===== src/rtl/regfile_pkg.sv =====
// Shared register-file constants: datapath widths and the zero register.
package regfile_pkg;
   localparam int         DATA_W = 64;
   localparam int         ADDR_W = 5;
   localparam logic [4:0] XZR    = 5'd31;
endpackage


===== src/rtl/rr_arb2.sv =====
// Two-way round-robin arbiter. The grant is combinational; the pointer
// remembers which requester won the most recent acceptance.
module rr_arb2 (
   input  logic clk,
   input  logic reset,
   input  logic valid0,
   input  logic valid1,
   output logic ready0,
   output logic ready1
);

   // last = 1 means requester 1 was granted most recently
   logic last;

   // grant: single requester wins outright, contention goes to the other side
   always_comb begin
      ready0 = 1'b0;
      ready1 = 1'b0;
      if (reset) begin
         if (valid0 && valid1) begin
            ready0 = last;
            ready1 = !last;
         end else begin
            ready0 = valid0;
            ready1 = valid1;
         end
      end
   end

   // pointer moves only on acceptance; reset makes requester 0 win first
   always_ff @(posedge clk) begin
      if (!reset)
         last <= 1'b1;
      else if (ready0 || ready1)
         last <= ready1;
   end

endmodule


===== src/rtl/regfile_wr_arb.sv =====
// Register-file write-port arbiter: merges execute and load writebacks into
// one registered write port, suppresses writes to XZR, flags read hazards
// against the write in flight and counts committed writes.
module regfile_wr_arb #(
   parameter int DATA_W = regfile_pkg::DATA_W,
   parameter int ADDR_W = regfile_pkg::ADDR_W
) (
   input  logic              clk,
   input  logic              reset,
   input  logic              valid0,
   input  logic [ADDR_W-1:0] wa0,
   input  logic [DATA_W-1:0] wd0,
   input  logic              valid1,
   input  logic [ADDR_W-1:0] wa1,
   input  logic [DATA_W-1:0] wd1,
   output logic              ready0,
   output logic              ready1,
   output logic              we3,
   output logic [ADDR_W-1:0] wa3,
   output logic [DATA_W-1:0] wd3,
   input  logic [ADDR_W-1:0] ra1,
   input  logic [ADDR_W-1:0] ra2,
   output logic              hit1,
   output logic              hit2,
   output logic [15:0]       commits
);
   import regfile_pkg::*;

   localparam logic [ADDR_W-1:0] ZR = ADDR_W'(XZR);

   logic              accept;
   logic [ADDR_W-1:0] sel_wa;
   logic [DATA_W-1:0] sel_wd;

   rr_arb2 u_arb (
      .clk    (clk),
      .reset  (reset),
      .valid0 (valid0),
      .valid1 (valid1),
      .ready0 (ready0),
      .ready1 (ready1)
   );

   // ready already implies valid, so any ready is an acceptance
   assign accept = ready0 || ready1;
   assign sel_wa = ready1 ? wa1 : wa0;
   assign sel_wd = ready1 ? wd1 : wd0;

   // write port register: address/data hold when idle, only we3 drops
   always_ff @(posedge clk) begin
      if (!reset) begin
         we3 <= 1'b0;
         wa3 <= '0;
         wd3 <= '0;
      end else if (accept) begin
         we3 <= (sel_wa != ZR);
         wa3 <= sel_wa;
         wd3 <= sel_wd;
      end else begin
         we3 <= 1'b0;
      end
   end

   // commit counter: one per edge where the write port is enabled, wraps
   always_ff @(posedge clk) begin
      if (!reset)
         commits <= 16'h0000;
      else if (we3)
         commits <= commits + 16'd1;
   end

   // XZR reads never hazard since the register file returns zero for it
   assign hit1 = we3 && (wa3 == ra1) && (ra1 != ZR);
   assign hit2 = we3 && (wa3 == ra2) && (ra2 != ZR);

endmodule


===== config.mk =====
export PLATFORM = asap7
export DESIGN_NAME = regfile_wr_arb
export DESIGN_NICKNAME = d
export VERILOG_FILES = /design/src/rtl/regfile_pkg.sv /design/src/rtl/rr_arb2.sv /design/src/rtl/regfile_wr_arb.sv
export SDC_FILE = /design/constraint.sdc
export NUM_CORES = 1
export LEC_CHECK = 0
export ABC_AREA = 0
export BUFFER_PORTS_ARGS = -buffer_cell BUFx2_ASAP7_75t_R
export CAP_MARGIN = 20
export CORE_ASPECT_RATIO = 1.25
export CORE_MARGIN = 1
export CORE_UTILIZATION = 44
export CORNER = BC
export DETAILED_ROUTE_END_ITERATION = 10
export PLACE_DENSITY = 0.78
export SYNTH_ARGS = -nofsm -noshare
export SYNTH_HDL_FRONTEND = slang
export SYNTH_SLANG_ARGS = --single-unit

===== constraint.sdc =====
# times in ps, capacitances in fF
create_clock -name clk -period 150 [get_ports clk]
set_input_delay 30 -clock clk [delete_from_list [all_inputs] [get_ports clk]]
set_output_delay 30 -clock clk [all_outputs]
set_load 10 [all_outputs]

# --- After elaboration in Yosys (flattened, before gate mapping) ---
# Index checks and enable logic that the tools add are counted.
# W data, S select, Z words.
totals:
  reg_bits: 87
  latch_bits: 0
  ramBits: 0
  romBits: 0
  output_inout_bits: 90
  n_memories: 0
op_classes:
  addsub: 1
  n_mul: 0
  div: 0
  order_cmp: 0
  n_eq_ne: 5
  shift: 0
  n_mux: 6
  n_bitwise: 0
  reduce_logical: 8
ops:
  columns: ["cell", "count"]
  rows:
  - ["$mux W64", 1]
  - ["$add A16 B1 Y16 const B", 1]
  - ["$ne A5 B5 Y1 const B", 3]
  - ["$eq A5 B5 Y1", 2]
  - ["$logic_and A1 B1 Y1", 5]
  - ["$mux W5", 1]
  - ["$mux W1", 4]
  - ["$reduce_and A2 Y1", 1]
  - ["$logic_not A1 Y1", 1]
  - ["$logic_or A1 B1 Y1", 1]

# --- Logic depth before layout (Yosys ltp) ---
# Gate-level depths: netlist (run 1).
depth:
  ltp_word: 5
  ltp_mapped: 6
  depth_no_buf: 4

# --- Hierarchy ---
# A second synthesis (run 1) with hierarchy kept.
unflattened:
  cells_unflattened: 567
  area_unflattened_um2: 66.674
modules_own_cells:
  columns: ["module", "n_inst", "cells_each", "area_per_inst_um2", "seq_area_each_um2"]
  rows:
  - ["regfile_wr_arb", 1, 558, 65.654, 25.078]
  - ["rr_arb2", 1, 9, 1.021, 0.292]

# --- Worst setup path after synthesis (run 1) ---
# Ideal clock, no wire load.
synth_timing:
  path_type: "reg-to-output"
  start: "register u_arb.last"
  end: "output ready0"
  t_arrival_ps: 149.4
  path_slack_ps: -29.4
  path_stages_with_launch: 5
  cell_sequence: "DFFHQNx1 > NAND2x1 > NAND3x1 > BUFx2 > INVx1"
synth_via:
  elab_chain_cells: 2
synth_rtl:
  columns: ["item", "line_no", "text"]
  rows:
  - ["from (decl)", "rr_arb2.sv:13", "logic last;"]
  - ["from (signal assigned)", "rr_arb2.sv:35", "last <= ready1;"]
  - ["$mux W1", "rr_arb2.sv:20", "if (valid0 && valid1) begin"]
  - ["$mux W1", "rr_arb2.sv:19", "if (reset) begin"]
  - ["to (decl)", "regfile_wr_arb.sv:16", "output logic ready0,"]
# No other way between the ends.

# --- Worst setup path after layout (run 1) ---
layout_timing:
  start: "register wa3[0]"
  end: "output hit2"
layout_via:
  elab_chain_cells: 3
layout_rtl:
  columns: ["item", "line_no", "text"]
  rows:
  - ["from (decl)", "regfile_wr_arb.sv:19", "output logic [ADDR_W-1:0] wa3,"]
  - ["from (signal assigned)", "regfile_wr_arb.sv:57", "wa3 <= sel_wa;"]
  - ["$eq A5 B5 Y1", "regfile_wr_arb.sv:74", "assign hit2 = we3 && (wa3 == ra2) && (ra2 != ZR);"]
  - ["$logic_and A1 B1 Y1 (2 in a row)", "regfile_wr_arb.sv:74", null]
  - ["to (decl)", "regfile_wr_arb.sv:24", "output logic hit2,"]
# No other way between the ends.

==> run metrics, run 1 <==
RSZ-0062 raised after global routing true; Max Freq 4460 MHz; CP max stage delay 49 ps; # setup viols final 105; worst-case clock buffer depth 2; P_leak 85.7 nW; H-Tree Depth 3; power per cell area 24,200 nW/um^2; DRC violations left 0; peak supply drop 12,600 uV; CP arrival 194 ps; GRT Overall Usage 0.123; Mapped Nets 734; Die Wd 13.2 um; drt wl/cell 2.28 um; sequential area share after synthesis 0.370; Iteration-0 DRC Markers 111; failing checks setup timing; M3 routed WL 1110 um; largest net degree at the start of global routing 44; layout cell share with drive strength beyond 1 0.662; Core Area 153 sq um; Hold Crit Class input pin to flop; Yosys reg bits 87; Clock Skew 2.56 ps; Die Y 16.0 um; Port-buffer cells 241; M4 routed WL 248 um; Yosys warnings 1; Final GP Congestion 0.582; outcome finished with violations; nets 1,030; placed cell count 917; first-pass GRT wire length 3360 um; clock insertion delay at the later pin of the skew report 48 ps; CP required 120 ps; Max-slew headroom 0.752; vias in the first global route 6,903; Initial Util 0.448; CP max-delay cell DFFHQNx1; crit path kind flop to output pin; clk root buf BUFx4; Remaining Overflow, GRT 0; Slew Limit Fails 0; Clock transition at path regs 21 ps; # IOs 242; Tcrit/Tclk final 1.49; number of routed nets with antenna violations 0; Critical Path Fanout Max 4; post-layout min period 224 ps; TritonCTS clock tree done; Total Wirelength 2240 um; Fin. Hold Viols 0; Num CTS Buffers 9; # rows 51; M2 wire length 711 um; Antenna diodes 0; DR vias 6,922; clock sinks 87; Synth Cell Area 68.6 sq um; CP startpoint kind flop; Area Growth Syn to Fin 58.6%; DIE AREA 210 sq um; synthesized area per cell 0.118 sq um; DPL Wire Length 1510 um; Slew @ Worst Pin 79.3 ps; fin worst setup slack -74.2 ps; Syn Inst Count 582; Worst R2R Setup Slack -39 ps; endpoint type of the worst setup path output pin; Cell variety after synth 30; non-filler cells, final 984; 1st-pass router iterations 4; Critical Path, Cell by Cell OR4x1, AO21x1, AND4x1, AND4x2, BUFx6f; maxcap violations 0; WHS 4.39 ps; via-per-instance ratio 7.03
[power breakdown]
| part | switching [W] | internal [W] |
|---|---|---|
| combinational | 0.000497 | 0.000505 |
| clock | 0.000307 | 0.000349 |
| sequential | 0.0000297 | 0.000950 |
| total | 0.000834 | 0.00180 |
[stage by stage]
| step | setup slack, ps | instance area [sq um] | util | setup TNS, ps | power [W] |
|---|---|---|---|---|---|
| CTS | -74.3 | 104 | 0.676 | -2903 | 0.00255 |
| global placement | -28.4 | 90.6 | 0.592 | -815 | 0.00180 |
| detailed placement | -30.7 | 90.6 | 0.592 | -977 | 0.00181 |
| global route | -81.4 | 109 | 0.710 | -3560 | 0.00269 |
| floorplan | -22.8 | 70.3 | - | -686 | 0.00160 |
| finish | -74.2 | 109 | 0.710 | -2922 | 0.00264 |
[layer usage]
layer | GRT usage | part of all wire | vias to the layer above
M7 | 0 | 0 | -
M6 | 0 | 0 | 0
M5 | 0.0688 | 0.078 | 0
M4 | 0.0450 | 0.11 | 160
M3 | 0.255 | 0.49 | 581
M2 | 0.234 | 0.32 | 3582
M1 | - | - | 2599
[registers in the layout, summed over array words and instances, names as in the netlist]
register    cells
we3             1
commits        16
u_arb.last      1
wa3             5
wd3            64
[cells by family after synthesis]
family,after synthesis,share of synthesized area
AOI/OAI and AO/OA,219,0.312
and+or+nand+nor,118,0.172
DFF,87,0.370
buffers and inverters,146,0.118
xor gates and xnor gates,12,0.0283
[final cells by class]
class | count | area [sq um]
clock inverters | 1 | 0.0729
fillers | 681 | 44.4
repair buffers | 340 | 37.7
inverters | 91 | 4.93
well taps | 102 | 2.97
multi-input cells | 349 | 35.7
clock buffers | 14 | 2.01
flip-flops and latches | 87 | 25.4
[worst max-delay path, delay by kind of cell, from the launching register on]
family	cells	cell delay (ps)
simple gates	3	64
buf+inv	1	17
flops	1	49
compound gates	1	14
[timing repair]
action / 4_1_cts / 5_1_grt
setup buffers: 33 / 13
endpoints found under the hold margin: 1 / 0
resized for setup: 235 / 177
cloned: 11 / 3
pin swaps: 58 / 37
setup endpoints to repair: 170 / 174
hold buffers: 1 / 0
[synthesized netlist by cell type]
cell | instances | area share
OR4x2 | 1 | 0.0017
NOR3x1 | 1 | 0.0023
OR5x1 | 2 | 0.0034
OR3x2 | 1 | 0.0015
OR2x4 | 1 | 0.0017
AO21x2 | 1 | 0.0015
OR2x2 | 4 | 0.0051
DFFHQNx1 | 87 | 0.37
AO21x1 | 74 | 0.094
INVx1 | 91 | 0.058
OR3x4 | 1 | 0.0019
NAND2x1 | 10 | 0.013
OR4x1 | 2 | 0.0030
BUFx2 | 52 | 0.055
XOR2x2 | 9 | 0.021
XNOR2x2 | 2 | 0.0047
AND3x1 | 10 | 0.013
OAI21x1 | 3 | 0.0051
OA21x2 | 136 | 0.20
AND2x2 | 6 | 0.0076
OAI22x1 | 1 | 0.0021
OR3x1 | 4 | 0.0051
AND4x1 | 70 | 0.10
NAND3x1 | 1 | 0.0023
BUFx6f | 1 | 0.0021
OA211x2 | 3 | 0.0051
AND5x1 | 4 | 0.0068
XNOR2x1 | 1 | 0.0025
AO32x1 | 1 | 0.0017
BUFx3 | 2 | 0.0025
[cells in the final DEF, fill, tap and decap left out, types with 3 or more instances in the layout]
master / instances
XOR2x2: 9
OR2x2: 4
OAI21x1: 3
AND4x1: 69
BUFx3: 57
AND5x1: 3
BUFx12f: 23
NAND2x1: 9
OA21x2: 136
AND3x1: 10
BUFx6f: 104
BUFx4f: 3
BUFx4: 11
INVx2: 49
AO21x1: 73
BUFx2: 154
INVx1: 34
AND2x2: 5
OA211x2: 3
OR3x1: 4
INVx3: 9
DFFHQNx1: 86
[path summary, 6_finish.rpt]
check | startpoint | to | depth (start not counted)
worst min-delay path | wd1[49] | wd3[49] | 3
worst max-delay path | wa3[0] | hit2 | 5
worst max register to register | u_arb.last | wd3[19] | 8
worst min register to register | commits[15] | commits[15] | 2
Note: power is estimated with default switching activity, not from simulation.
==> run 2: changes to the inputs <==
--- a/config.mk
+++ b/config.mk
@@ -14,6 +14,7 @@
 export CORNER = BC
 export DETAILED_ROUTE_END_ITERATION = 10
 export PLACE_DENSITY = 0.78
+export RECOVER_POWER = 50
 export SYNTH_ARGS = -nofsm -noshare
 export SYNTH_HDL_FRONTEND = slang
 export SYNTH_SLANG_ARGS = --single-unit
==> run 2 against run 1 <==
Against the previous run:
- the run still ends with setup timing unresolved
- wire length is the same
- largest power group unchanged
- combinational power is essentially flat
- core utilization is essentially flat
- critical path type unchanged
- critical endpoint unchanged
- total power is essentially flat
- hold slack is the same
==> run metrics, run 2 (synthesis gave the netlist of run 1 again) <==
outcome finished with violations (unchanged); failing checks setup timing (unchanged); Final GP Congestion 0.582 (unchanged); clk root buf BUFx4 (unchanged); CP required 120 ps (about the same); Slew @ Worst Pin 79.3 ps (unchanged); Top Registers wd3 x64, commits x16, wa3 x5 (unchanged); nets 1,030 (unchanged); DRC violations left 0 (unchanged); Largest register FFs 64 (unchanged); drt wl/cell 2.28 um (unchanged); Num CTS Buffers 9 (unchanged); Clock transition at path regs 21 ps (about the same); CP max-delay cell DFFHQNx1 (unchanged); clock share of power 0.249 (about the same); Port-buffer cells 241 (unchanged); # IOs 242 (unchanged); maxcap violations 0 (unchanged); DPL Wire Length 1510 um (unchanged); Setup WS pre-CTS -30.7 ps (unchanged); number of routed nets with antenna violations 0 (unchanged); via-per-instance ratio 7.03 (unchanged); layout cell share with drive strength beyond 1 0.662 (unchanged); Sw Ratio 0.316 (about the same); crit path kind flop to output pin (unchanged); 1st-pass router iterations 4 (unchanged); GRT Overall Usage 0.123 (unchanged); Seq pwr share 0.372 (about the same); clock sinks 87 (unchanged); Logic pwr share 0.380 (about the same); Max-slew headroom 0.752 (unchanged); post-layout min period 224 ps (unchanged); P_leak 85.7 nW (about the same); peak supply drop 12,600 uV (unchanged); endpoint type of the worst setup path output pin (unchanged); power per cell area 24,200 nW/um^2 (about the same); Tcrit/Tclk final 1.49 (unchanged); DR vias 6,922 (unchanged); vias in the first global route 6,903 (unchanged); post-layout instance area 109 sq um (about the same); Max Freq 4460 MHz (unchanged); P_sw 0.000834 W (about the same); Total Wirelength 2240 um (unchanged); Initial Util 0.448 (unchanged); Iteration-0 DRC Markers 111 (unchanged); H-Tree Depth 3 (unchanged); Hold Crit Class input pin to flop (unchanged); Remaining Overflow, GRT 0 (unchanged); Slew Limit Fails 0 (unchanged); Biggest register wd3 (unchanged); CP startpoint kind flop (unchanged); Critical Path Fanout Max 4 (unchanged); Antenna diodes 0 (unchanged); placed cell areas 90.6 sq um (unchanged); Die Wd 13.2 um (unchanged); # setup viols final 105 (unchanged); Fin. Hold Viols 0 (unchanged); worst-case clock buffer depth 2 (unchanged); RSZ-0062 raised after global routing true (unchanged); largest net degree at the start of global routing 44 (unchanged); fin worst setup slack -74.2 ps (unchanged); Clock Skew 2.56 ps (unchanged); DIE AREA 210 sq um (unchanged); Die Y 16.0 um (unchanged); most common cell after layout, fill and taps aside BUFx2 (unchanged); TritonCTS clock tree done (unchanged); Area Growth Syn to Fin 58.5% (was 58.6%); commonest cells after routing, fill and taps aside BUFx2 (155), OA21x2 (136), BUFx6f (104) (was BUFx2 (154), OA21x2 (136), BUFx6f (104)); clock insertion delay at the later pin of the skew report 48 ps (about the same); first-pass GRT wire length 3360 um (unchanged); CP arrival 194 ps (about the same); Critical Path, Cell by Cell OR4x1, AO21x1, AND4x1, AND4x2, BUFx6f (unchanged); # rows 51 (unchanged); CP max stage delay 49 ps (about the same); total power 0.00264 W (about the same); Core Area 153 sq um (unchanged); Cell Int Power 0.00180 W (about the same)
## run 2: cell count changes in the layout (fill, tap and decap cells not counted)
| cell | delta |
|---|---|
| BUFx3 | -1 |
| BUFx2 | +1 |
## run 2: worst paths after layout
kind / from / end / slack, ps / cells after the start
setup / recovery: wa3[0] / hit2 / -74 / 5
hold / removal: wd1[49] / wd3[49] / 4 / 3
setup reg to reg: u_arb.last / wd3[19] / -39 / 8
hold reg to reg: commits[15] / commits[15] / 59 / 2
## run 2: final cells by class
| class | instances | area (sq um) |
|---|---|---|
| timing repair buffer | 340 | 37.7 |
| inverter | 91 | 4.93 |
| clock inverter | 1 | 0.0729 |
| fill | 682 | 44.4 |
| sequential | 87 | 25.4 |
| clock buffer | 14 | 2.01 |
| multi-input combinational | 349 | 35.7 |
| tap | 102 | 2.97 |
## run 2: per-stage QoR
step | TNS, ps | std cells | util | hold slack, ps
after global routing | -3564 | 984 | 0.710 | 0.410
after detailed placement | -977 | 917 | 0.592 | 44.9
after CTS | -2903 | 976 | 0.676 | 3.47
after floorplan | -686 | 582 | - | 32.6
after global placement | -815 | 917 | 0.592 | 44.8
final | -2925 | 984 | 0.710 | 4.39
## run 2: power groups by stage
stage	logic (W)	registers, W	clock network, W
6_report	0.00100	0.000980	0.000656
5_1_grt	0.00102	0.000982	0.000686
4_1_cts	0.000922	0.000974	0.000658
3_5_place_dp	0.000800	0.00101	0
3_3_place_gp	0.000794	0.00101	0
2_1_floorplan	0.000597	0.00101	0
## run 2: worst max-delay path: cells and delay by family, from the launching register on
family	cells	cell delay (ps)
AND/OR/NAND/NOR	3	64
flip-flops	1	49
buffers and inverters	1	17
AO/OA/AOI/OAI	1	14
## run 2: timing repair
item / CTS / global route
gates cloned: 11 / 3
gates resized for setup: 235 / 177
pin swaps: 58 / 37
endpoints found under the hold margin: 1 / 0
setup buffers: 33 / 13
hold buffers: 1 / 0
setup endpoints to repair: 170 / 174
## run 2: per-layer routing
layer,routed length [um],vias up,global-route usage
M1,-,2599,-
M2,711,3582,0.234
M3,1110,581,0.255
M4,248,160,0.0450
M5,175,0,0.0688
M6,0,0,0
M7,0,-,0
==> run 3: changes to the inputs <==
==> constraint.sdc (replaced) <==
# times in ps, capacitances in fF
create_clock -name clk -period 150 [get_ports clk]
set_input_delay 22.5 -clock clk [delete_from_list [all_inputs] [get_ports clk]]
set_output_delay 22.5 -clock clk [all_outputs]
set_load 10 [all_outputs]
==> run 3 against run 2 <==
Against the previous run:
- the run still ends with setup timing unresolved
- register-to-register slack improved by 11 ps
- clock power grew 6.4%
- via count increased by 2.7%
- first-iteration DRC count up 34%
- total power down 0.35%
- clock skew up 0.28 ps
- wire length down 1.1%
- sequential cell count stayed put
- count of clock-buffer cells in the layout grew 1
- combinational power down 4%
- sequential power is 0.6% lower
- critical path type unchanged
- largest cell class unchanged
==> run metrics, run 3 (synthesis gave the netlist of run 1 again) <==
Max Freq 4630 MHz (was 4460 MHz); DRC violations left 0 (unchanged); fin util 0.712 (was 0.710); total power 0.00263 W (was 0.00264 W); Largest register FFs 64 (unchanged); P_leak 82.0 nW (was 85.7 nW); M3 routed WL 1100 um (was 1110 um); CP max stage delay 49 ps (about the same); nets 1,097 (was 1,030); clock sinks 87 (unchanged); fin worst setup slack -65.9 ps (was -74.2 ps); Slew Limit Fails 0 (unchanged); Antenna diodes 0 (unchanged); Num CTS Buffers 9 (unchanged); GRT Overall Usage 0.123 (about the same); # fillers 657 (was 682); via-per-instance ratio 6.76 (was 7.03); # IOs 242 (unchanged); Critical Path, Cell by Cell OR4x1, AO21x1, AND4x1, AND4x2, BUFx6f (unchanged); Hold Crit Class input pin to flop (unchanged); worst-case clock buffer depth 2 (unchanged); DIE AREA 210 sq um (unchanged); Area Growth Syn to Fin 58.9% (was 58.5%); maxcap violations 0 (unchanged); Iteration-0 DRC Markers 149 (was 111); RSZ-0062 raised after global routing true (unchanged); CP startpoint kind flop (unchanged); DR vias 7,109 (was 6,922); TritonCTS clock tree done (unchanged); WHS 4.39 ps (about the same); Total Wirelength 2220 um (was 2240 um); largest net degree at the start of global routing 43 (was 44); drt wl/cell 2.11 um (was 2.28 um); Worst R2R Setup Slack -29 ps (was -39 ps); M4 routed WL 249 um (was 248 um); clk root buf BUFx4 (unchanged); crit path kind flop to output pin (unchanged); outcome finished with violations (unchanged); Critical Path Fanout Max 4 (unchanged); number of routed nets with antenna violations 0 (unchanged); Max-slew headroom 0.699 (was 0.752); CP arrival 193 ps (was 194 ps); Final GP Congestion 0.564 (was 0.582); power per cell area 24,100 nW/um^2 (was 24,200 nW/um^2); post-layout min period 216 ps (was 224 ps); Remaining Overflow, GRT 0 (unchanged); # rows 51 (unchanged); layout cell share with drive strength beyond 1 0.650 (was 0.662); Clock Skew 2.85 ps (was 2.56 ps); Top Registers wd3 x64, commits x16, wa3 x5 (unchanged); endpoint type of the worst setup path output pin (unchanged); vias in the first global route 7,068 (was 6,903); Initial Util 0.448 (unchanged); Setup WS pre-CTS -26.6 ps (was -30.7 ps); 1st-pass router iterations 3 (was 4); Core Area 153 sq um (unchanged); CP required 128 ps (was 120 ps); Fin. Hold Viols 0 (unchanged); H-Tree Depth 3 (unchanged); clock insertion delay at the later pin of the skew report 48 ps (about the same); Slew @ Worst Pin 96.3 ps (was 79.3 ps); M2 wire length 714 um (was 711 um); Port-buffer cells 241 (unchanged); Die Y 16.0 um (unchanged); first-pass GRT wire length 3370 um (was 3360 um); Die Wd 13.2 um (unchanged); Tcrit/Tclk final 1.44 (was 1.49); Biggest register wd3 (unchanged); DPL Wire Length 1470 um (was 1510 um); CP max-delay cell DFFHQNx1 (unchanged); Clock transition at path regs 19 ps (was 21 ps); # setup viols final 96 (was 105); peak supply drop 15,100 uV (was 12,600 uV); most common cell after layout, fill and taps aside BUFx2 (unchanged); Sum Neg Setup Slack -2051 ps (was -2925 ps); failing checks setup timing (unchanged); commonest cells after routing, fill and taps aside BUFx2 (248), OA21x2 (136), BUFx3 (92) (was BUFx2 (155), OA21x2 (136), BUFx6f (104))
-- run 3: changes by cell type in the layout (fill, tap and decap cells not counted), moves of 3 or more --
cell / before / now
BUFx12f: 23 / 20
INVx1: 34 / 68
BUFx3: 56 / 92
BUFx2: 155 / 248
BUFx6f: 104 / 44
INVx2: 49 / 13
-- run 3: final cells by class --
cell class	count	area, sq um	area share
sequential	87	25.4	0.233
tap	102	2.97	0.0273
inverter	91	4.46	0.0409
clock buffer	15	2.29	0.0210
timing repair buffer	407	38.2	0.350
multi-input combinational	349	35.8	0.328
-- run 3: power by group --
group	switching, W	internal (W)
combinational	0.000491	0.000466
clock	0.000300	0.000398
sequential	0.0000235	0.000951
-- run 3: repair_timing --
item / in CTS / in global routing
endpoints found under the setup margin: 108 / 149
hold buffers: 71 / 0
gates cloned: 14 / 1
setup buffers: 27 / 14
resized for setup: 156 / 65
pin swaps: 71 / 13
hold endpoints to repair: 70 / 0
-- run 3: through the flow --
| step | cell area [sq um] | cells |
|---|---|---|
| floorplan | 70.3 | 582 |
| global placement | 90.4 | 916 |
| detailed placement | 90.4 | 916 |
| CTS | 107 | 1041 |
| global route | 109 | 1051 |
| finish | 109 | 1051 |
-- run 3: path summary, 6_finish.rpt --
check,depth (start not counted),startpoint,end
setup / recovery,5,wa3[0],hit2
hold / removal,3,wd0[40],wd3[40]
setup reg to reg,7,u_arb.last,wd3[41]
hold reg to reg,2,wd3[40],wd3[40]
-- run 3: critical path, delay by kind of cell (launching register included) --
| family | cells | cell delay [ps] |
|---|---|---|
| flops | 1 | 49 |
| simple gates | 3 | 65 |
| compound gates | 1 | 14 |
| buf+inv | 1 | 17 |
-- run 3: layer usage --
layer,global-route usage,vias up,share of wire
M7,0,-,0
M5,0.0636,2,0.071
M3,0.254,642,0.49
M4,0.0357,144,0.11
M2,0.244,3590,0.32
M6,0,0,0
M1,-,2731,-
